The PDK used here is ASAP7 with modified .lib files: the timing, capacitance and power values were changed, while the .lef, .gds and wire RC files are unchanged. All results below are for the modified .lib, and differ from what the original PDK gives.

## config.mk

```make
export PLATFORM = asap7
export DESIGN_NAME = refill_tracker_param
export DESIGN_NICKNAME = d
export VERILOG_FILES = /design/src/rtl/refill_tracker_pkg.sv /design/src/rtl/refill_tracker_ffs.sv /design/src/rtl/refill_tracker_param.sv
export SDC_FILE = /design/constraint.sdc
export NUM_CORES = 1
export LEC_CHECK = 0
export ABC_AREA = 1
export BC_NLDM_LIB_FILES = /design/modified/asap7sc7p5t_AO_RVT_FF_nldm_211120.lib /design/modified/asap7sc7p5t_INVBUF_RVT_FF_nldm_220122.lib /design/modified/asap7sc7p5t_OA_RVT_FF_nldm_211120.lib /design/modified/asap7sc7p5t_SIMPLE_RVT_FF_nldm_211120.lib /design/modified/asap7sc7p5t_SEQ_RVT_FF_nldm_220123.lib
export BUFFER_PORTS_ARGS = -buffer_cell BUFx2_ASAP7_75t_R
export CAP_MARGIN = 20
export CORE_MARGIN = 0.5
export CORE_UTILIZATION = 40
export CORNER = BC
export CTS_CLUSTER_SIZE = 28
export DETAILED_ROUTE_END_ITERATION = 16
export PLACE_DENSITY = 0.69
export SETUP_SLACK_MARGIN = 20.0
export SLEW_MARGIN = 20
export SYNTH_ARGS = -nofsm -noshare
export SYNTH_HDL_FRONTEND = slang
export SYNTH_SLANG_ARGS = --single-unit
```

## constraint.sdc

```tcl
# times in ps, capacitances in fF
create_clock -name clk -period 1270 [get_ports clk]
set_input_delay 190.5 -clock clk [delete_from_list [all_inputs] [get_ports clk]]
set_output_delay 190.5 -clock clk [all_outputs]
set_load 10 [all_outputs]
```

## src/rtl/refill_tracker_pkg.sv

```systemverilog
// rtl/refill_tracker_pkg.sv - shared helpers for the refill tracker
package refill_tracker_pkg;

    // Widest valid-vector the popcount helper accepts; DEPTH must not exceed it.
    localparam int unsigned POPCOUNT_MAX = 64;

    function automatic int unsigned popcount(input logic [POPCOUNT_MAX-1:0] v);
        int unsigned cnt;
        cnt = 0;
        for (int i = 0; i < POPCOUNT_MAX; i++) begin
            cnt += 32'(v[i]);
        end
        return cnt;
    endfunction

endpackage

```

## src/rtl/refill_tracker_ffs.sv

```systemverilog
// rtl/refill_tracker_ffs.sv - lowest-set-bit finder (onehot, binary index, found)
//
// Ports:
//   req     in   WIDTH   request vector
//   onehot  out  WIDTH   only the lowest set bit of req
//   bin     out  IW      index of the lowest set bit (0 when none)
//   found   out  1       req has at least one bit set
module refill_tracker_ffs #(
    parameter int WIDTH = 8,
    localparam int IW = (WIDTH > 1) ? $clog2(WIDTH) : 1
) (
    input  logic [WIDTH-1:0] req,
    output logic [WIDTH-1:0] onehot,
    output logic [IW-1:0]    bin,
    output logic             found
);

    always_comb begin
        onehot = '0;
        bin    = '0;
        found  = 1'b0;
        for (int i = 0; i < WIDTH; i++) begin
            if (req[i] && !found) begin
                found     = 1'b1;
                onehot[i] = 1'b1;
                bin       = IW'(i);
            end
        end
    end

endmodule

```

## src/rtl/refill_tracker_param.sv

```systemverilog
// rtl/refill_tracker_param.sv - outstanding L1.5 refill tracker keyed by AXI ID
//
// Ports:
//   clk, rst_n                    clock, synchronous active-low reset
//   push_req_i/ID_i/addr_i        allocate an entry; push_gnt_o / push_error_o (duplicate ID)
//   push_full_o                   all entries valid
//   pop_i/pop_ID_i                release the entry holding pop_ID_i; pop_addr_o, pop_error_o
//   pop_empty_o                   no entry valid
//   RESP_check_req_i/ID_i         RESP_check_is_valid_o: ID is outstanding
//   ADDR_check_req_i/addr_i       ADDR_check_hit_o / ADDR_check_ID_o: lowest matching entry
//   occupancy_o                   number of valid entries
//   timeout_o / timeout_idx_o     some entry reached TIMEOUT cycles; lowest such index
module refill_tracker_param
    import refill_tracker_pkg::*;
#(
    parameter int DEPTH      = 8,
    parameter int ID_WIDTH   = 14,
    parameter int ADDR_WIDTH = 32,
    parameter int TIMEOUT    = 1024
) (
    input  logic                       clk,
    input  logic                       rst_n,
    input  logic                       push_req_i,
    input  logic [ID_WIDTH-1:0]        push_ID_i,
    input  logic [ADDR_WIDTH-1:0]      push_addr_i,
    output logic                       push_gnt_o,
    output logic                       push_full_o,
    output logic                       push_error_o,
    input  logic                       pop_i,
    input  logic [ID_WIDTH-1:0]        pop_ID_i,
    output logic [ADDR_WIDTH-1:0]      pop_addr_o,
    output logic                       pop_empty_o,
    output logic                       pop_error_o,
    input  logic                       RESP_check_req_i,
    input  logic [ID_WIDTH-1:0]        RESP_check_ID_i,
    output logic                       RESP_check_is_valid_o,
    input  logic                       ADDR_check_req_i,
    input  logic [ADDR_WIDTH-1:0]      ADDR_check_addr_i,
    output logic                       ADDR_check_hit_o,
    output logic [ID_WIDTH-1:0]        ADDR_check_ID_o,
    output logic [$clog2(DEPTH):0]     occupancy_o,
    output logic                       timeout_o,
    output logic [$clog2(DEPTH)-1:0]   timeout_idx_o
);

    localparam int IDX_W = $clog2(DEPTH);
    localparam int OCC_W = IDX_W + 1;
    // With TIMEOUT==0 the age field collapses to one bit that never moves.
    localparam int AGE_W = (TIMEOUT > 0) ? $clog2(TIMEOUT + 1) : 1;

    typedef struct packed {
        logic                  valid;
        logic [ID_WIDTH-1:0]   id;
        logic [ADDR_WIDTH-1:0] addr;
        logic [AGE_W-1:0]      age;
    } entry_t;

    entry_t           ent_q [DEPTH];
    logic [OCC_W-1:0] occ_q;

    logic [DEPTH-1:0] valid_vec;
    logic [DEPTH-1:0] free_vec;
    logic [DEPTH-1:0] push_match;
    logic [DEPTH-1:0] pop_match;
    logic [DEPTH-1:0] resp_match;
    logic [DEPTH-1:0] addr_match;
    logic [DEPTH-1:0] expired;
    logic [DEPTH-1:0] valid_next;

    logic [DEPTH-1:0] free_onehot;
    logic [IDX_W-1:0] free_bin;
    logic             free_found;
    logic [DEPTH-1:0] addr_onehot;
    logic [IDX_W-1:0] addr_bin;
    logic             addr_found;
    logic [DEPTH-1:0] exp_onehot;
    logic [IDX_W-1:0] exp_bin;
    logic             exp_found;

    logic dup;
    logic pop_hit;
    logic pop_fire;

    always_comb begin
        valid_vec  = '0;
        push_match = '0;
        pop_match  = '0;
        resp_match = '0;
        addr_match = '0;
        expired    = '0;
        for (int i = 0; i < DEPTH; i++) begin
            valid_vec[i]  = ent_q[i].valid;
            push_match[i] = ent_q[i].valid && (ent_q[i].id == push_ID_i);
            pop_match[i]  = ent_q[i].valid && (ent_q[i].id == pop_ID_i);
            resp_match[i] = ent_q[i].valid && (ent_q[i].id == RESP_check_ID_i);
            addr_match[i] = ent_q[i].valid && (ent_q[i].addr == ADDR_check_addr_i);
            expired[i]    = (TIMEOUT > 0) && ent_q[i].valid
                            && (ent_q[i].age == AGE_W'(TIMEOUT));
        end
    end

    assign free_vec = ~valid_vec;

    refill_tracker_ffs #(.WIDTH(DEPTH)) u_free_ffs (
        .req    (free_vec),
        .onehot (free_onehot),
        .bin    (free_bin),
        .found  (free_found)
    );

    refill_tracker_ffs #(.WIDTH(DEPTH)) u_addr_ffs (
        .req    (addr_match),
        .onehot (addr_onehot),
        .bin    (addr_bin),
        .found  (addr_found)
    );

    refill_tracker_ffs #(.WIDTH(DEPTH)) u_exp_ffs (
        .req    (expired),
        .onehot (exp_onehot),
        .bin    (exp_bin),
        .found  (exp_found)
    );

    // Finder outputs that this instance configuration does not consume.
    logic unused_ffs;
    assign unused_ffs = ^{free_bin, free_found, addr_bin, exp_onehot};

    assign dup          = |push_match;
    assign push_full_o  = (occ_q == OCC_W'(DEPTH));
    // Full is judged on registered state: a pop in the same cycle does not make room.
    assign push_gnt_o   = push_req_i & ~push_full_o & ~dup;
    assign push_error_o = push_req_i & dup;

    assign pop_hit      = |pop_match;
    assign pop_fire     = pop_i & pop_hit;
    assign pop_error_o  = pop_i & ~pop_hit;
    assign pop_empty_o  = (occ_q == '0);

    assign RESP_check_is_valid_o = RESP_check_req_i & (|resp_match);
    assign ADDR_check_hit_o      = ADDR_check_req_i & addr_found;

    assign occupancy_o   = occ_q;
    assign timeout_o     = exp_found;
    assign timeout_idx_o = exp_bin;

    // IDs and the address finder onehot select at most one entry, so OR-muxing is exact.
    always_comb begin
        pop_addr_o      = '0;
        ADDR_check_ID_o = '0;
        for (int i = 0; i < DEPTH; i++) begin
            if (pop_i && pop_match[i]) begin
                pop_addr_o = pop_addr_o | ent_q[i].addr;
            end
            if (ADDR_check_req_i && addr_onehot[i]) begin
                ADDR_check_ID_o = ADDR_check_ID_o | ent_q[i].id;
            end
        end
    end

    assign valid_next = (valid_vec & ~({DEPTH{pop_fire}} & pop_match))
                      | ({DEPTH{push_gnt_o}} & free_onehot);

    always_ff @(posedge clk) begin
        if (!rst_n) begin
            for (int i = 0; i < DEPTH; i++) begin
                ent_q[i] <= '0;
            end
            occ_q <= '0;
        end else begin
            for (int i = 0; i < DEPTH; i++) begin
                // A push only targets a free entry and a pop only a valid one, so they never collide.
                if (push_gnt_o && free_onehot[i]) begin
                    ent_q[i].valid <= 1'b1;
                    ent_q[i].id    <= push_ID_i;
                    ent_q[i].addr  <= push_addr_i;
                    ent_q[i].age   <= '0;
                end else begin
                    if (pop_fire && pop_match[i]) begin
                        ent_q[i].valid <= 1'b0;
                    end
                    if ((TIMEOUT > 0) && ent_q[i].valid
                        && (ent_q[i].age != AGE_W'(TIMEOUT))) begin
                        ent_q[i].age <= ent_q[i].age + AGE_W'(1);
                    end
                end
            end
            occ_q <= OCC_W'(popcount(POPCOUNT_MAX'(valid_next)));
        end
    end

endmodule
```

## asap7_excerpts/config.mk

```make
# Excerpt of asap7/config.mk
# A value set with ?= is a default, which the design's own settings replace.
export DONT_USE_CELLS          = *x1p*_ASAP7* *xp*_ASAP7*
export DONT_USE_CELLS          += SDF* ICG*
export MIN_ROUTING_LAYER       ?= M2
export MIN_CLK_ROUTING_LAYER   ?= M4
export MAX_ROUTING_LAYER       ?= M7
```

## asap7_excerpts/tech.lef

```lef
# Excerpt of asap7/lef/asap7_tech_1x_201209.lef
LAYER M2
  TYPE ROUTING ;
  DIRECTION HORIZONTAL ;
  WIDTH 0.018 ;
  PITCH 0.045 0.036 ;
END M2
LAYER M3
  TYPE ROUTING ;
  DIRECTION VERTICAL ;
  PITCH 0.036 ;
  WIDTH 0.018 ;
END M3
LAYER M4
  TYPE ROUTING ;
  DIRECTION HORIZONTAL ;
  PITCH 0.048 ;
  WIDTH 0.024 ;
END M4
LAYER M5
  TYPE ROUTING ;
  DIRECTION VERTICAL ;
  PITCH 0.048 ;
  WIDTH 0.024 ;
END M5
LAYER M6
  TYPE ROUTING ;
  DIRECTION HORIZONTAL ;
  PITCH 0.064 ;
  WIDTH 0.032 ;
END M6
LAYER M7
  TYPE ROUTING ;
  DIRECTION VERTICAL ;
  PITCH 0.064 ;
  WIDTH 0.032 ;
  TYPE ROUTING ;
  DIRECTION VERTICAL ;
END M7
# Excerpt of asap7/lef/asap7sc7p5t_28_R_1x_220121a.lef
SITE asap7sc7p5t
  CLASS CORE ;
  SIZE 0.054 BY 0.270 ;
END asap7sc7p5t
```

## asap7_excerpts/setRC.tcl

```tcl
# Excerpt of asap7/setRC.tcl
# Resistance in kohm and capacitance in fF, per um of wire. Final timing uses extracted values instead.
set_layer_rc -layer M2 -resistance 4.62311E-02 -capacitance 1.84542E-01
set_layer_rc -layer M3 -resistance 3.63251E-02 -capacitance 1.53955E-01
set_layer_rc -layer M4 -resistance 2.03083E-02 -capacitance 1.89434E-01
set_layer_rc -layer M5 -resistance 1.93005E-02 -capacitance 1.71593E-01
set_layer_rc -layer M6 -resistance 1.18619E-02 -capacitance 1.76146E-01
set_layer_rc -layer M7 -resistance 1.25311E-02 -capacitance 1.47030E-01
set_wire_rc -signal -resistance 3.23151E-02 -capacitance 1.73323E-01
set_wire_rc -clock -resistance 5.13971E-02 -capacitance 1.44549E-01
```

## asap7_excerpts/modified/cells.lib

```liberty
/* modified .lib (not the original values) */
/* Excerpt of the modified library that the flow read. It holds, for a selection of cell families,
   the type with the most instances after synthesis of run 1. It also covers part of the worst setup
   path after synthesis of run 1. Some of that path's arcs have their delay table, with only the
   index points near the path's slews and loads. Of an arc's conditions, only those that set its
   delay on the path are kept. Further tables are examples, with their first few index points only.
   Units and nominal conditions, the same in each file, are given once. Everything else is left out.
   */
/* /design/modified/asap7sc7p5t_AO_RVT_FF_nldm_211120.lib (modified) */
library (asap7sc7p5t_AO_RVT_FF_nldm_211120) {
  delay_model : table_lookup;
  capacitive_load_unit (1,ff);
  leakage_power_unit : "1pW";
  time_unit : "1ps";
  voltage_unit : "1V";
  nom_voltage : 0.77;
  lu_table_template (delay_template_7x7_x1) {
    variable_1 : input_net_transition;
    variable_2 : total_output_net_capacitance;
  }
  power_lut_template (power_template_7x7_x1) {
    variable_1 : input_transition_time;
    variable_2 : total_output_net_capacitance;
  }
  cell (AO22x1_ASAP7_75t_R) {
    area : 0.13122;
    leakage_power () {
      value : 120.754;
    }
    pin (Y) {
      direction : output;
      function : "(A1 * A2) + (B1 * B2)";
      internal_power () {
        related_pin : "B2";
        when : "(!A1 * !A2 * B1)";
        rise_power (power_template_7x7_x1) {
          index_1 ("5, 10");
          index_2 ("0.72, 1.44");
          values ( \
            "0.18721, 0.194865", \
            "0.180858, 0.188066" \
          );
        }
      }
    }
    pin (A1) {
      direction : input;
      capacitance : 0.278131;
    }
    pin (A2) {
      direction : input;
      capacitance : 0.302232;
    }
    pin (B1) {
      direction : input;
      capacitance : 0.294456;
    }
    pin (B2) {
      direction : input;
      capacitance : 0.312306;
    }
  }
  cell (AOI221x1_ASAP7_75t_R) {
    area : 0.20412;
    pin (Y) {
      direction : output;
      function : "(!A1 * !B1 * !C) + (!A1 * !B2 * !C) + (!A2 * !B1 * !C) + (!A2 * !B2 * !C)";
      timing () {
        related_pin : "A2";
        timing_sense : negative_unate;
        timing_type : combinational;
        when : "(A1 * !B1 * !B2 * !C)";
        cell_fall (delay_template_7x7_x1) {
          index_1 ("10, 20");
          index_2 ("0.72, 1.44");
          values ( \
            "13.3428, 16.4984", \
            "15.2527, 18.4664" \
          );
        }
      }
    }
    pin (A1) {
      direction : input;
      capacitance : 0.653694;
    }
    pin (A2) {
      direction : input;
      capacitance : 0.622905;
    }
    pin (B1) {
      direction : input;
      capacitance : 0.655299;
    }
    pin (B2) {
      direction : input;
      capacitance : 0.627923;
    }
    pin (C) {
      direction : input;
      capacitance : 0.638738;
    }
  }
}
/* /design/modified/asap7sc7p5t_INVBUF_RVT_FF_nldm_220122.lib (modified) */
library (asap7sc7p5t_INVBUF_RVT_FF_nldm_211120) {
  lu_table_template (delay_template_7x7_x1) {
    variable_1 : input_net_transition;
    variable_2 : total_output_net_capacitance;
  }
  cell (BUFx2_ASAP7_75t_R) {
    area : 0.0729;
    leakage_power () {
      value : 108.723;
    }
    pin (Y) {
      direction : output;
      function : "A";
      timing () {
        related_pin : "A";
        timing_sense : positive_unate;
        timing_type : combinational;
        cell_fall (delay_template_7x7_x1) {
          index_1 ("5, 10");
          index_2 ("2.88, 5.76");
          values ( \
            "18.4145, 22.9168", \
            "20.3492, 24.8169" \
          );
        }
      }
    }
    pin (A) {
      direction : input;
      capacitance : 0.519338;
    }
  }
  cell (INVx1_ASAP7_75t_R) {
    area : 0.04374;
    leakage_power () {
      value : 49.9028;
    }
    pin (Y) {
      direction : output;
      function : "!A";
      timing () {
        related_pin : "A";
        timing_sense : negative_unate;
        timing_type : combinational;
        cell_rise (delay_template_7x7_x1) {
          index_1 ("5, 10, 20, 40, 80");
          index_2 ("1.44, 2.88");
          values ( \
            "13.2874, 20.4552", \
            "16.4044, 23.5399", \
            "21.6071, 30.0589", \
            "28.7722, 40.0941", \
            "38.8777, 53.9701" \
          );
        }
      }
    }
    pin (A) {
      direction : input;
      capacitance : 0.492276;
    }
  }
}
/* /design/modified/asap7sc7p5t_OA_RVT_FF_nldm_211120.lib (modified) */
library (asap7sc7p5t_OA_RVT_FF_nldm_211120) {
  lu_table_template (delay_template_7x7_x1) {
    variable_1 : input_net_transition;
    variable_2 : total_output_net_capacitance;
  }
  power_lut_template (power_template_7x7_x1) {
    variable_1 : input_transition_time;
    variable_2 : total_output_net_capacitance;
  }
  cell (OAI22x1_ASAP7_75t_R) {
    area : 0.1458;
    leakage_power () {
      value : 130.885;
    }
    pin (Y) {
      direction : output;
      function : "(!A1 * !A2) + (!B1 * !B2)";
      timing () {
        related_pin : "A2";
        timing_sense : negative_unate;
        timing_type : combinational;
        when : "(!A1 * B1 * !B2)";
        cell_fall (delay_template_7x7_x1) {
          index_1 ("10, 20, 40");
          index_2 ("0.72, 1.44");
          values ( \
            "9.23727, 10.9043", \
            "11.4211, 13.5677", \
            "14.1549, 17.0062" \
          );
        }
      }
      internal_power () {
        related_pin : "B2";
        when : "(!A1 * A2 * !B1)";
        rise_power (power_template_7x7_x1) {
          index_1 ("5, 10, 20");
          index_2 ("0.72, 1.44, 2.88");
          values ( \
            "0.776302, 0.778362, 0.783309", \
            "0.762999, 0.763635, 0.772324", \
            "0.760598, 0.762141, 0.758687" \
          );
        }
      }
    }
    pin (A1) {
      direction : input;
      capacitance : 0.874277;
    }
    pin (A2) {
      direction : input;
      capacitance : 0.974689;
    }
    pin (B1) {
      direction : input;
      capacitance : 0.806205;
    }
    pin (B2) {
      direction : input;
      capacitance : 0.91196;
    }
  }
}
/* /design/modified/asap7sc7p5t_SIMPLE_RVT_FF_nldm_211120.lib (modified) */
library (asap7sc7p5t_SIMPLE_RVT_FF_nldm_250407) {
  lu_table_template (delay_template_7x7) {
    variable_1 : input_net_transition;
    variable_2 : total_output_net_capacitance;
  }
  cell (AND2x2_ASAP7_75t_R) {
    area : 0.08748;
    cell_leakage_power : 116.065;
    leakage_power () {
      value : 116.065;
    }
    pin (Y) {
      direction : output;
      function : "(A * B)";
      timing () {
        related_pin : "A";
        timing_sense : positive_unate;
        timing_type : combinational;
        cell_rise (delay_template_7x7) {
          index_1 ("5, 10");
          index_2 ("1.44, 2.88");
          values ( \
            "24.9217, 29.189", \
            "26.5851, 30.8484" \
          );
        }
      }
    }
    pin (A) {
      direction : input;
      capacitance : 0.492008;
    }
    pin (B) {
      direction : input;
      capacitance : 0.502;
    }
  }
  cell (FAx1_ASAP7_75t_R) {
    area : 0.20412;
    cell_leakage_power : 111.981;
    leakage_power () {
      value : 111.981;
    }
    pin (CON) {
      direction : output;
      function : "(!A * !B) + (!A * !CI) + (!B * !CI)";
      timing () {
        related_pin : "A";
        timing_sense : negative_unate;
        timing_type : combinational;
        cell_rise (delay_template_7x7) {
          index_1 ("5, 10");
          index_2 ("0.72, 1.44");
          values ( \
            "15.5912, 19.7869", \
            "17.0944, 21.3042" \
          );
        }
      }
    }
    pin (SN) {
      direction : output;
      function : "(A * B * !CI) + (A * !B * CI) + (!A * B * CI) + (!A * !B * !CI)";
    }
    pin (A) {
      direction : input;
      capacitance : 1.369;
    }
    pin (B) {
      direction : input;
      capacitance : 1.50213;
    }
    pin (CI) {
      direction : input;
      capacitance : 1.10636;
    }
  }
  cell (NAND2x1_ASAP7_75t_R) {
    area : 0.08748;
    cell_leakage_power : 75.9437;
    leakage_power () {
      value : 75.9437;
    }
    pin (Y) {
      direction : output;
      function : "(!A) + (!B)";
      timing () {
        related_pin : "B";
        timing_sense : negative_unate;
        timing_type : combinational;
        cell_fall (delay_template_7x7) {
          index_1 ("10, 20, 40");
          index_2 ("5.76, 11.52, 23.04");
          values ( \
            "31.8, 53.6637, 97.1796", \
            "37.5536, 59.427, 103.004", \
            "47.693, 71.0569, 114.675" \
          );
        }
      }
    }
    pin (A) {
      direction : input;
      capacitance : 1.03582;
    }
    pin (B) {
      direction : input;
      capacitance : 1.03733;
    }
  }
  cell (NOR2x1_ASAP7_75t_R) {
    area : 0.08748;
    cell_leakage_power : 66.9744;
    leakage_power () {
      value : 66.9744;
    }
    pin (Y) {
      direction : output;
      function : "(!A * !B)";
      timing () {
        related_pin : "B";
        timing_sense : negative_unate;
        timing_type : combinational;
        cell_rise (delay_template_7x7) {
          index_1 ("10, 20, 40");
          index_2 ("0.72, 1.44");
          values ( \
            "13.4519, 17.2571", \
            "16.6873, 21.7816", \
            "21.0219, 27.6436" \
          );
        }
      }
    }
    pin (A) {
      direction : input;
      capacitance : 0.969602;
    }
    pin (B) {
      direction : input;
      capacitance : 0.982729;
    }
  }
  cell (OR4x1_ASAP7_75t_R) {
    area : 0.10206;
    cell_leakage_power : 104.484;
    leakage_power () {
      value : 104.484;
    }
    pin (Y) {
      direction : output;
      function : "(A) + (B) + (C) + (D)";
      timing () {
        related_pin : "A";
        timing_sense : positive_unate;
        timing_type : combinational;
        cell_fall (delay_template_7x7) {
          index_1 ("5, 10");
          index_2 ("1.44, 2.88");
          values ( \
            "28.7524, 34.2623", \
            "29.9846, 35.4821" \
          );
        }
      }
    }
    pin (A) {
      direction : input;
      capacitance : 0.433574;
    }
    pin (B) {
      direction : input;
      capacitance : 0.405006;
    }
    pin (C) {
      direction : input;
      capacitance : 0.40414;
    }
    pin (D) {
      direction : input;
      capacitance : 0.416092;
    }
  }
  cell (XNOR2x2_ASAP7_75t_R) {
    area : 0.16038;
    cell_leakage_power : 126.579;
    leakage_power () {
      value : 126.579;
    }
    pin (Y) {
      direction : output;
      function : "(A * B) + (!A * !B)";
      timing () {
        related_pin : "A";
        timing_sense : non_unate;
        timing_type : combinational;
        cell_rise (delay_template_7x7) {
          index_1 ("5, 10");
          index_2 ("1.44, 2.88, 5.76");
          values ( \
            "23.6382, 26.2231, 30.8638", \
            "24.9554, 27.5464, 32.1824" \
          );
        }
      }
    }
    pin (A) {
      direction : input;
      capacitance : 0.725101;
    }
    pin (B) {
      direction : input;
      capacitance : 0.679608;
    }
  }
}
/* /design/modified/asap7sc7p5t_SEQ_RVT_FF_nldm_220123.lib (modified) */
library (asap7sc7p5t_SEQ_RVT_FF_nldm_220123) {
  lu_table_template (delay_template_7x7) {
    variable_1 : input_net_transition;
    variable_2 : total_output_net_capacitance;
  }
  power_lut_template (passive_power_template_7x1) {
    variable_1 : input_transition_time;
  }
  cell (DFFHQNx1_ASAP7_75t_R) {
    area : 0.2916;
    leakage_power () {
      value : 140.149;
    }
    pin (QN) {
      direction : output;
      function : "IQN";
      timing () {
        related_pin : "CLK";
        timing_sense : non_unate;
        timing_type : rising_edge;
        cell_rise (delay_template_7x7) {
          index_1 ("5, 10, 20");
          index_2 ("0.72, 1.44");
          values ( \
            "45.5691, 50.0664", \
            "47.6925, 52.1361", \
            "51.1538, 55.6538" \
          );
        }
      }
    }
    pin (CLK) {
      direction : input;
      capacitance : 0.480249;
      internal_power () {
        when : "(!D * !QN)";
        fall_power (passive_power_template_7x1) {
          index_1 ("5, 10, 20");
          values ( \
            "1.45258, 1.44085, 1.43042" \
          );
        }
      }
    }
    pin (D) {
      direction : input;
      capacitance : 0.571642;
    }
    ff (IQN,IQNN) {
      clocked_on : "CLK";
      next_state : "!D";
    }
  }
}
```

(results with the modified .lib)
* The excerpt's cells in the synthesized netlist of run 1
Cells by type:
- INVx1 | number 589, total area 25.763 sq um
- BUFx2 | number 476, total area 34.700 sq um
- DFFHQNx1 | number 468, total area 136.469 sq um
- OAI22x1 | number 307, total area 44.761 sq um
- AO22x1 | number 265, total area 34.773 sq um
- NOR2x1 | number 261, total area 22.832 sq um
- OR4x1 | number 188, total area 19.187 sq um
- AND2x2 | number 185, total area 16.184 sq um
- NAND2x1 | number 170, total area 14.872 sq um
- XNOR2x2 | number 167, total area 26.783 sq um
- AOI221x1 | number 8, total area 1.633 sq um
- FAx1 | number 4, total area 0.816 sq um
- other types (27) | number 1038, total area 120.927 sq um
- total | number 4126, total area 499.700 sq um

* Worst setup path after synthesis of run 1, arc by arc
Ideal clock, no wire load.
Start of the path: path kind input-to-output, input arrival 190.5 ps
Arcs:
- BUFx2 | arc A to Y, edges fall to fall, input slew 0.0 ps, fanout 9, output load 5.45 fF, cell delay 20.5 ps, arrival at the output 211.0 ps
- INVx1 | arc A to Y, edges fall to rise, input slew 19.5 ps, fanout 6, output load 2.49 fF, cell delay 27.5 ps, arrival at the output 238.5 ps
- OAI22x1 | arc A2 to Y, edges rise to fall, input slew 35.9 ps, fanout 1, output load 0.41 fF, cell delay 12.4 ps, arrival at the output 250.9 ps
- OR4x1 | arc B to Y, edges fall to fall, input slew 16.3 ps, fanout 1, output load 0.43 fF, cell delay 29.1 ps, arrival at the output 280.0 ps
- OR4x1 | arc A to Y, edges fall to fall, input slew 9.8 ps, fanout 2, output load 1.77 fF, cell delay 31.2 ps, arrival at the output 311.2 ps
- NOR2x1 | arc B to Y, edges fall to rise, input slew 17.9 ps, fanout 1, output load 1.04 fF, cell delay 18.1 ps, arrival at the output 329.4 ps
- NAND2x1 | arc B to Y, edges rise to fall, input slew 23.3 ps, fanout 10, output load 8.21 fF, cell delay 48.6 ps, arrival at the output 378.0 ps
- INVx1 | arc A to Y, edges fall to rise, input slew 77.1 ps, fanout 6, output load 2.00 fF, cell delay 43.9 ps, arrival at the output 421.9 ps
- BUFx2 | arc A to Y, edges rise to rise, input slew 54.0 ps, fanout 10, output load 4.10 fF, cell delay 31.5 ps, arrival at the output 453.4 ps
- AOI221x1 | arc A2 to Y, edges rise to fall, input slew 19.3 ps, fanout 1, output load 1.00 fF, cell delay 16.4 ps, arrival at the output 469.8 ps
- NAND2x1 | arc A to Y, edges fall to rise, input slew 26.2 ps, fanout 1, output load 10.00 fF, cell delay 74.9 ps, arrival at the output 544.7 ps
At the end point: data arrival time 544.7 ps, required time 1079.5 ps, setup slack 534.8 ps

(results with the modified .lib)
==> run metrics, run 1 <==
status=complete, no violations; final wirelength=19400 microns; part of the power in combinational logic=0.117; wire per inst=4.64 microns; Clk pwr share=0.310; Slowest-stage cell, CP=OR4x1; vias in the first global route=35371; Final Skew=10.6 ps; share of cells above drive strength 1=0.196; Layout area overhead=-0.318%; Remaining Overflow, GRT=0; crit path setup slack, layout=between 300 and 400 ps; r2r endpoint=occupancy_o[3]; total CTS buffers=27; pre-CTS setup slack=approximately 330 ps; switching power=338 uW; n_diodes=0; period utilisation layout=0.761; die area=between 0.001 and 0.0015 sq mm; Hold Path Depth=1; Hold/Removal Path Class=reg -> reg; Leak Pwr=0.366 uW; Reg clk slew, reported paths=approximately 15 ps; critical path's top delay family=compound AO/OA/AOI/OAI gates; Reg2Reg Launch Point=ent_q[0][52]; cts hold-fix bufs=0; worst skew pair latency=94 ps; worst reg2reg setup slack=around 520 ps; DIE WIDTH=between 30 and 40 microns; 1st-iter DRT viols=~1300; Mapped Nets=roughly 4200; H-Tree Depth=1; crit path DAT=775 ps; share of power burned in registers=0.572; Register-to-Register Path Depth=18; PortBufs=approximately 170; clk sink count=468; RSZ-0062 raised after global routing=no; f_max=around 1000 MHz; Internal=around 1700 uW; gpl congestion=a little under 0.8; multi-input logic area=299 sq um; CP Class=in -> out; # fillers=around 5800; CP Cell Sequence=BUFx2 > INVx1 > AOI22x1 > NAND2x1 > OR2x2 > OR2x2 > OR3x1 > OAI22x1 > OR4x1 > AOI211x1 > AOI211x1 > OAI21x1 > BUFx2; TritonCTS clock tree=done; root buffer cell=BUFx8; CP Buf/Inv Count=3; Slew Limit Headroom=0.280; CP max FO=20; final hold violations=0; Vias per Instance=10.3; GRT Util Overall=0.169; drt pass-1 iters=8; Initial Util=0.404; Area after DPL=roughly 490 sq um; number of synthesized register bits=around 470; Die Ht=36.3 microns; Synth Instances=4126; Max rail drop VDD=around 2.0 mV; Worst Max-Slew Pin Slew=approximately 230 ps; power density over the cells=between 4000 and 5000 mW/mm^2; clock buffer depth=3; vias=between 40000 and 50000; synthesized area=roughly 500 sq um; register area=136 sq um; largest stage delay on the critical path=between 100 and 150 ps; CP startpoint kind=input port; Nets=~4000; Max-Cap Viols=0; Avg Cell Area, Syn=~0.12 sq um; dpl hpwl=between 10000 and 15000 microns; TNS Setup=0 ps; sequential fraction of the synthesis area=0.273; Top Ports=roughly 170; Std-Cell Rows=130; distinct cell type count after synthesis=39; Core Box Area=0.00124 sq mm; Worst Hold End=ent_q[0][235]; first-pass GRT wire length=25700 microns; Slew Limit Fails=0; post-route cell area=498 sq um; largest net degree at the start of global routing=48; Setup-failing EPs final=0; DRC violations left=0; Sw Ratio=0.168; post-CTS resize count=0; hold path startpoint=ent_q[0][235]; Final min period=a little under 1000 ps; antenna violation net count after detailed routing=0; Synthesis Warnings=1; CP endpoint kind=primary output; postcts setup bufs=0; Data required, critical path=~1100 ps
## cell usage after synthesis, drive strengths merged
cell type  count  share of area
AO21         218          0.038
OR2           66          0.012
OAI21        105          0.025
AO22         265          0.070
AO221         54          0.016
AND3          34         0.0060
OR4          188          0.038
AND4           2        0.00041
XOR2          44          0.014
BUF          509          0.076
NOR2         262          0.046
AOI211        51          0.018
OAI22        307          0.090
NOR3          22         0.0071
OR5           60          0.014
XNOR2        167          0.054
INV          607          0.054
NAND2        174          0.031
DFFHQN       468           0.27
AO32          52          0.012
OR3           59          0.010
AOI22        159          0.046
OA211          1        0.00023
AOI221         8         0.0033
OA22           5         0.0015
AND2         185          0.032
FA             4         0.0016
NAND3          3        0.00096
AOI21         32         0.0075
OA21          15         0.0031
## flip-flops by register name, indices dropped and copies added, names as in the netlist
name	count
occupancy_o	4
ent_q	464
## placed cells by master, fill, tap and decap left out, types with 34 or more instances in the layout
cell type | netlist | routed
OR2x2 | 65 | 65
AOI211x1 | 51 | 51
OAI21x1 | 105 | 105
OR4x1 | 188 | 185
XOR2x2 | 43 | 43
NAND2x1 | 170 | 166
BUFx2 | 476 | 172
AO32x1 | 52 | 52
NOR2x1 | 261 | 261
AND3x1 | 34 | 34
OAI22x1 | 307 | 307
AO221x1 | 54 | 54
AO22x1 | 265 | 265
AOI22x1 | 159 | 159
AND2x2 | 185 | 185
XNOR2x2 | 167 | 167
DFFHQNx1 | 468 | 468
OR3x1 | 59 | 59
INVx1 | 589 | 590
OR5x1 | 60 | 60
AO21x1 | 218 | 218
## power groups by stage
stage                     Sequential (uW)  Clock, uW  Combinational [uW]
final                                1150        625                 236
after global routing                 1150        639                 236
after CTS                            1150        624                 226
after detailed placement             1190          0                 226
after global placement               1190          0                 225
after floorplan                      1180          0                 200
## kinds of logic (layout without fill, tap and decap cells)
family	count (synthesis)	count (layout)	share of synthesized area
AND/OR/NAND/NOR	1055	1055	0.198
AO/OA/AOI/OAI	1272	1272	0.329
flip-flops	468	468	0.273
adder cells (fa/ha/maj)	4	4	0.00163
XOR/XNOR	211	211	0.0678
buffers and inverters	1116	854	0.130
## how the worst max path moves through the flow
stage | startpoint | to | slack, ps | cells after the start
4_1_cts | ADDR_check_addr_i[6] | ADDR_check_ID_o[6] | 330 | 13
5_1_grt | ADDR_check_addr_i[6] | ADDR_check_ID_o[6] | 301 | 13
3_5_place_dp | ADDR_check_addr_i[3] | ADDR_check_ID_o[6] | 332 | 13
2_1_floorplan | pop_ID_i[0] | pop_addr_o[14] | 535 | 11
6_report | ADDR_check_addr_i[3] | ADDR_check_ID_o[6] | 304 | 13
3_3_place_gp | ADDR_check_addr_i[3] | ADDR_check_ID_o[6] | 340 | 13
## through the flow
step | hold slack, ps | cells | power [uW] | util
floorplan | 41.3 | 4126 | 1380 | -
global route | 44.4 | 4190 | 2030 | 0.402
finish | 43.2 | 4190 | 2010 | 0.402
CTS | 43.5 | 4188 | 2000 | 0.402
detailed placement | 42.6 | 4140 | 1420 | 0.393
global placement | 42.6 | 4139 | 1420 | 0.393
## routing by layer
layer | global-route usage | wire length (microns) | vias up
M1 | - | - | 13674
M2 | 0.345 | 5550 | 22424
M3 | 0.303 | 8100 | 5643
M4 | 0.107 | 3990 | 1341
M5 | 0.0768 | 1590 | 159
M6 | 0.00367 | 134 | 18
M7 | 0.00470 | 63 | -
## layout make-up
| cell class | instances | area share |
|---|---|---|
| well taps | 326 | 0.0191 |
| multi-input cells | 2542 | 0.599 |
| inverters | 607 | 0.0539 |
| clock inverters | 20 | 0.00542 |
| clock buffers | 28 | 0.0174 |
| repair buffers | 199 | 0.0307 |
| flip-flops and latches | 468 | 0.274 |
(Power assumes the default switching activity.)
==> run 2: changes to the inputs <==
PLACE_DENSITY = 0.71   (was 0.69)
clock period = 850 ps   (was 1270 ps; I/O delays follow)
(results with the modified .lib)
==> run metrics, run 2 (synthesis gave the netlist of run 1 again) <==
status=complete, no violations (unchanged); Die Ht=36.3 microns (unchanged); worst skew pair latency=99 ps (was 94 ps); Reg2Reg Launch Point=ent_q[0][173] (was ent_q[0][52]); Cells after DPL=4156 (was 4140); dpl hpwl=14900 microns (was 14800 microns); f_max=~1300 MHz; cts hold-fix bufs=0 (unchanged); Nets=3975 (was 3961); antenna violation net count after detailed routing=0 (unchanged); PortBufs=172 (unchanged); Core Box Area=0.00124 sq mm (unchanged); CP startpoint kind=register (was input port); TritonCTS clock tree=done (unchanged); Area after DPL=488 sq um (was 486 sq um); max reg flops=464 (unchanged); commonest non-fill, non-tap cell in the layout=INVx1 (unchanged); root buffer cell=BUFx8 (unchanged); n_diodes=0 (unchanged); DIE WIDTH=36.3 microns (unchanged); vias=43311 (was 43259); Slew Limit Headroom=0.327 (was 0.280); Initial Util=0.404 (unchanged); Max rail drop VDD=2.78 mV (was 2.00 mV); Slew Limit Fails=0 (unchanged); crit path launch=ent_q[0][56] (was ADDR_check_addr_i[3]); GRT Util Overall=0.170 (was 0.169); clock buffer depth=3 (unchanged); Reg clk slew, reported paths=17 ps (was 15 ps); Layout area overhead=0.0818% (was -0.318%); Worst Hold Slack=42.9 ps (was 43.2 ps); Final min period=~760 ps; drt pass-1 iters=5 (was 8); CP endpoint kind=primary output (unchanged); Reg with most FFs=ent_q (unchanged); Worst Max-Slew Pin Slew=215 ps (was 230 ps); die area=0.00132 sq mm (unchanged); share of cells above drive strength 1=0.199 (was 0.196); RSZ-0062 raised after global routing=no (unchanged); power density over the cells=6060 mW/mm^2 (was 4040 mW/mm^2); Data required, critical path=723 ps (was 1080 ps); period utilisation layout=0.888; wire per inst=4.65 microns (was 4.64 microns); post-CTS resize count=0 (unchanged); TNS Setup=0 ps (unchanged); Top Ports=173 (unchanged); Std-Cell Rows=130 (unchanged); final wirelength=19600 microns (was 19400 microns); Setup-failing EPs final=0 (unchanged); post-route cell area=500 sq um (was 498 sq um); postcts setup bufs=0 (unchanged); vias in the first global route=35654 (was 35371); CP Class=reg -> out (was in -> out); 1st-iter DRT viols=1226 (was 1251); Vias per Instance=10.3 (about the same); H-Tree Depth=1 (unchanged); Leak Pwr=0.368 uW (was 0.366 uW); first-pass GRT wire length=25900 microns (was 25700 microns); CP max FO=19 (was 20); Max-Cap Viols=0 (unchanged); Hold/Removal Path Class=reg -> reg (unchanged); DRC violations left=0 (unchanged); Final Skew=13.6 ps (was 10.6 ps); hold path startpoint=ent_q[0][354] (was ent_q[0][235]); final hold violations=0 (unchanged); gpl congestion=0.797 (was 0.787); register area=136 sq um (unchanged); largest net degree at the start of global routing=48 (unchanged); Finished Layout Cells=4205 (was 4190); # fillers=5935 (was 5813); clk sink count=468 (unchanged); Remaining Overflow, GRT=0 (unchanged); pre-CTS setup slack=115 ps (was 332 ps); crit path setup slack, layout=94.8 ps (was 304 ps); crit path DAT=628 ps (was 775 ps); commonest cells after routing, fill and taps aside=INVx1, DFFHQNx1, OAI22x1 (unchanged); multi-input logic area=299 sq um (unchanged); total CTS buffers=27 (unchanged)
[run 2: changes by cell type in the layout (fill, tap and decap cells not counted), sizes merged]
| cell | before | now |
|---|---|---|
| CKINVDC | 4 | 7 |
| INV | 623 | 621 |
| BUF | 227 | 241 |
[run 2: worst max-delay path, stage by stage (launching register included)]
cell and delay, ps:
DFFHQNx1 71, INVx1 53, AO221x1 28, OR5x1 38, NOR2x1 48, AND2x2 65
INVx1 27, BUFx3 43, OAI22x1 18, AOI221x1 19, NAND2x1 54, BUFx2 43
[run 2: final timing paths]
check | cells after the start | slack (ps) | end
setup / recovery | 11 | 95 | pop_addr_o[20]
hold / removal | 1 | 43 | ent_q[0][354]
setup reg to reg | 19 | 148 | occupancy_o[3]
hold reg to reg | 1 | 43 | ent_q[0][354]
[run 2: report_power, final]
group / switching (uW) / leakage (uW) / internal [uW]
clock network: 315 / 0.0140 / 645
logic: 166 / 0.283 / 183
registers: 29.5 / 0.0716 / 1690
total: 511 / 0.368 / 2520
[run 2: per-layer routing]
| layer | wire length, microns | part of all wire | GRT usage |
|---|---|---|---|
| M2 | 5410 | 0.28 | 0.343 |
| M3 | 8100 | 0.41 | 0.304 |
| M4 | 4240 | 0.22 | 0.114 |
| M5 | 1550 | 0.079 | 0.0735 |
| M6 | 206 | 0.011 | 0.00973 |
| M7 | 67 | 0.0034 | 0.00496 |
[run 2: layout make-up]
| class | count | share of cell area |
|---|---|---|
| Clock inverter | 21 | 0.00764 |
| Inverter | 607 | 0.0537 |
| Tap cell | 326 | 0.0190 |
| Sequential cell | 468 | 0.273 |
| Clock buffer | 28 | 0.0173 |
| Timing Repair Buffer | 213 | 0.0324 |
| Multi-Input combinational cell | 2542 | 0.597 |
[run 2: through the flow]
step	power, uW	utilization
floorplan	2070	-
global placement	2110	0.394
detailed placement	2120	0.394
CTS	3010	0.404
global route	3050	0.404
finish	3030	0.404
==> run 3: changes to the inputs <==
CELL_PAD_IN_SITES_DETAIL_PLACEMENT = 0   (was unset)
CELL_PAD_IN_SITES_GLOBAL_PLACEMENT = 1   (was unset)
PLACE_DENSITY = 0.83   (was 0.71)
(results with the modified .lib)
==> run metrics, run 3 (synthesis gave the netlist of run 1 again) <==
vias=43731 (was 43311); total CTS buffers=28 (was 27); f_max=1300 MHz (was 1320 MHz); Final Util=0.407 (was 0.404); Setup-failing EPs final=0 (unchanged); clock buffer depth=3 (unchanged); PortBufs=172 (unchanged); final wirelength=20300 microns (was 19600 microns); Max-Cap Viols=0 (unchanged); Worst Hold Slack=42.8 ps (was 42.9 ps); commonest non-fill, non-tap cell in the layout=INVx1 (unchanged); CP Cell Sequence=BUFx2 > INVx1 > AOI22x1 > NAND2x1 > OR4x1 > OR3x1 > OAI21x1 > NOR2x1 > AOI22x1 > OAI21x1 > OR2x2 > AOI211x1 > OAI21x1 > BUFx2 (was INVx1 > AO221x1 > OR5x1 > NOR2x1 > AND2x2 > INVx1 > BUFx3 > OAI22x1 > AOI221x1 > NAND2x1 > BUFx2); Worst Max-Slew Pin Slew=241 ps (was 215 ps); Std-Cell Rows=130 (unchanged); H-Tree Depth=1 (unchanged); Nets=3982 (was 3975); vias in the first global route=35348 (was 35654); die area=0.00132 sq mm (unchanged); Die Ht=36.3 microns (unchanged); clk sink count=468 (unchanged); antenna violation net count after detailed routing=0 (unchanged); final hold violations=0 (unchanged); largest stage delay on the critical path=89 ps (was 71 ps); Max rail drop VDD=3.49 mV (was 2.78 mV); Leak Pwr=0.372 uW (was 0.368 uW); Finished Layout Cells=4214 (was 4205); CP max FO=18 (was 19); status=complete, no violations (unchanged); Final min period=766 ps (was 755 ps); commonest cells after routing, fill and taps aside=INVx1, DFFHQNx1, OAI22x1 (unchanged); RSZ-0062 raised after global routing=no (unchanged); Remaining Overflow, GRT=0 (unchanged); Top Ports=173 (unchanged); drt pass-1 iters=6 (was 5); Initial Util=0.404 (unchanged); Vias per Instance=10.4 (was 10.3); cts hold-fix bufs=0 (unchanged); first-pass GRT wire length=26600 microns (was 25900 microns); worst skew pair latency=97 ps (was 99 ps); Slowest-stage cell, CP=INVx1 (was DFFHQNx1); Cells after DPL=4162 (was 4156); 1st-iter DRT viols=1269 (was 1226); Slew Limit Headroom=0.248 (was 0.327); share of cells above drive strength 1=0.201 (was 0.199); Layout area overhead=0.709% (was 0.0818%); post-CTS resize count=0 (unchanged); TNS Setup=0 ps (unchanged); CP Class=in -> out (was reg -> out); wl on M2=5900 microns (was 5410 microns); # fillers=5913 (was 5935); CP endpoint kind=primary output (unchanged); crit path DAT=639 ps (was 628 ps); Data required, critical path=723 ps (about the same); gpl congestion=0.782 (was 0.797); wire per inst=4.81 microns (was 4.65 microns); Core Box Area=0.00124 sq mm (unchanged); Hold/Removal Path Class=reg -> reg (unchanged); postcts setup bufs=0 (unchanged); Final Skew=10.8 ps (was 13.6 ps); WL M3=8320 microns (was 8100 microns); CP Buf/Inv Count=3 (was 4); period utilisation layout=0.902 (was 0.888); power density over the cells=6440 mW/mm^2 (was 6060 mW/mm^2); Reg clk slew, reported paths=15 ps (was 17 ps); DIE WIDTH=36.3 microns (unchanged); n_diodes=0 (unchanged); Top cell by count, worst path=OAI21x1 (was INVx1); CP startpoint kind=input port (was register); dpl hpwl=15400 microns (was 14900 microns); max reg flops=464 (unchanged); Reg with most FFs=ent_q (unchanged); root buffer cell=BUFx8 (unchanged); TritonCTS clock tree=done (unchanged); M4 WL post-DR=4300 microns (was 4240 microns); largest net degree at the start of global routing=48 (unchanged); DRC violations left=0 (unchanged); GRT Util Overall=0.176 (was 0.170); critical path's top delay family=simple AND/OR/NAND/NOR gates (unchanged); Slew Limit Fails=0 (unchanged)
run 3: routing by layer:
metal / vias up / part of all wire / global-route usage
M1: 13718 / - / -
M2: 22913 / 0.29 / 0.366
M3: 5830 / 0.41 / 0.309
M4: 1123 / 0.21 / 0.120
M5: 135 / 0.074 / 0.0751
M6: 12 / 0.0092 / 0.00616
M7: - / 0.0018 / 0.00277
run 3: where the power goes:
group / switching [uW] / internal, uW / leakage, uW
Sequential: 29.2 / 1690 / 0.0716
Combinational: 171 / 185 / 0.284
Clock: 325 / 836 / 0.0168
Total: 525 / 2710 / 0.372
run 3: area by class of cell:
class	instances	area [sq um]	area share
Sequential cell	468	136	0.271
Multi-Input combinational cell	2542	299	0.593
Clock inverter	17	3.37	0.00669
Inverter	607	26.9	0.0534
Tap cell	326	9.51	0.0189
Timing Repair Buffer	219	16.9	0.0335
Clock buffer	35	11.5	0.0228
run 3: path summary, 6_finish.rpt:
path	startpoint	to	slack [ps]	depth (start not counted)
worst max-delay path	ADDR_check_addr_i[17]	ADDR_check_ID_o[8]	84	14
worst min-delay path	ent_q[0][235]	ent_q[0][235]	43	1
worst max register to register	ent_q[0][51]	occupancy_o[3]	166	17
worst min register to register	ent_q[0][235]	ent_q[0][235]	43	1
run 3: stage by stage:
step / total power (uW) / setup slack, ps / instance area [sq um]
global route: 3250 / 80.6 / 503
detailed placement: 2120 / 112 / 488
floorplan: 2070 / 206 / 500
CTS: 3220 / 112 / 503
global placement: 2120 / 117 / 488
finish: 3240 / 83.7 / 503
run 3: worst reg2reg max path: stages (launching register included):
cell and delay (ps):
DFFHQNx1 77, INVx1 49, AO22x1 31, OR5x1 40, NOR2x1 44, AND2x2 69, INVx1 30, AND2x2 39
FAx1 38, INVx1 21, FAx1 39, INVx1 23, FAx1 23, INVx1 23, FAx1 49, AOI211x1 29
NAND2x1 21, NOR2x1 19
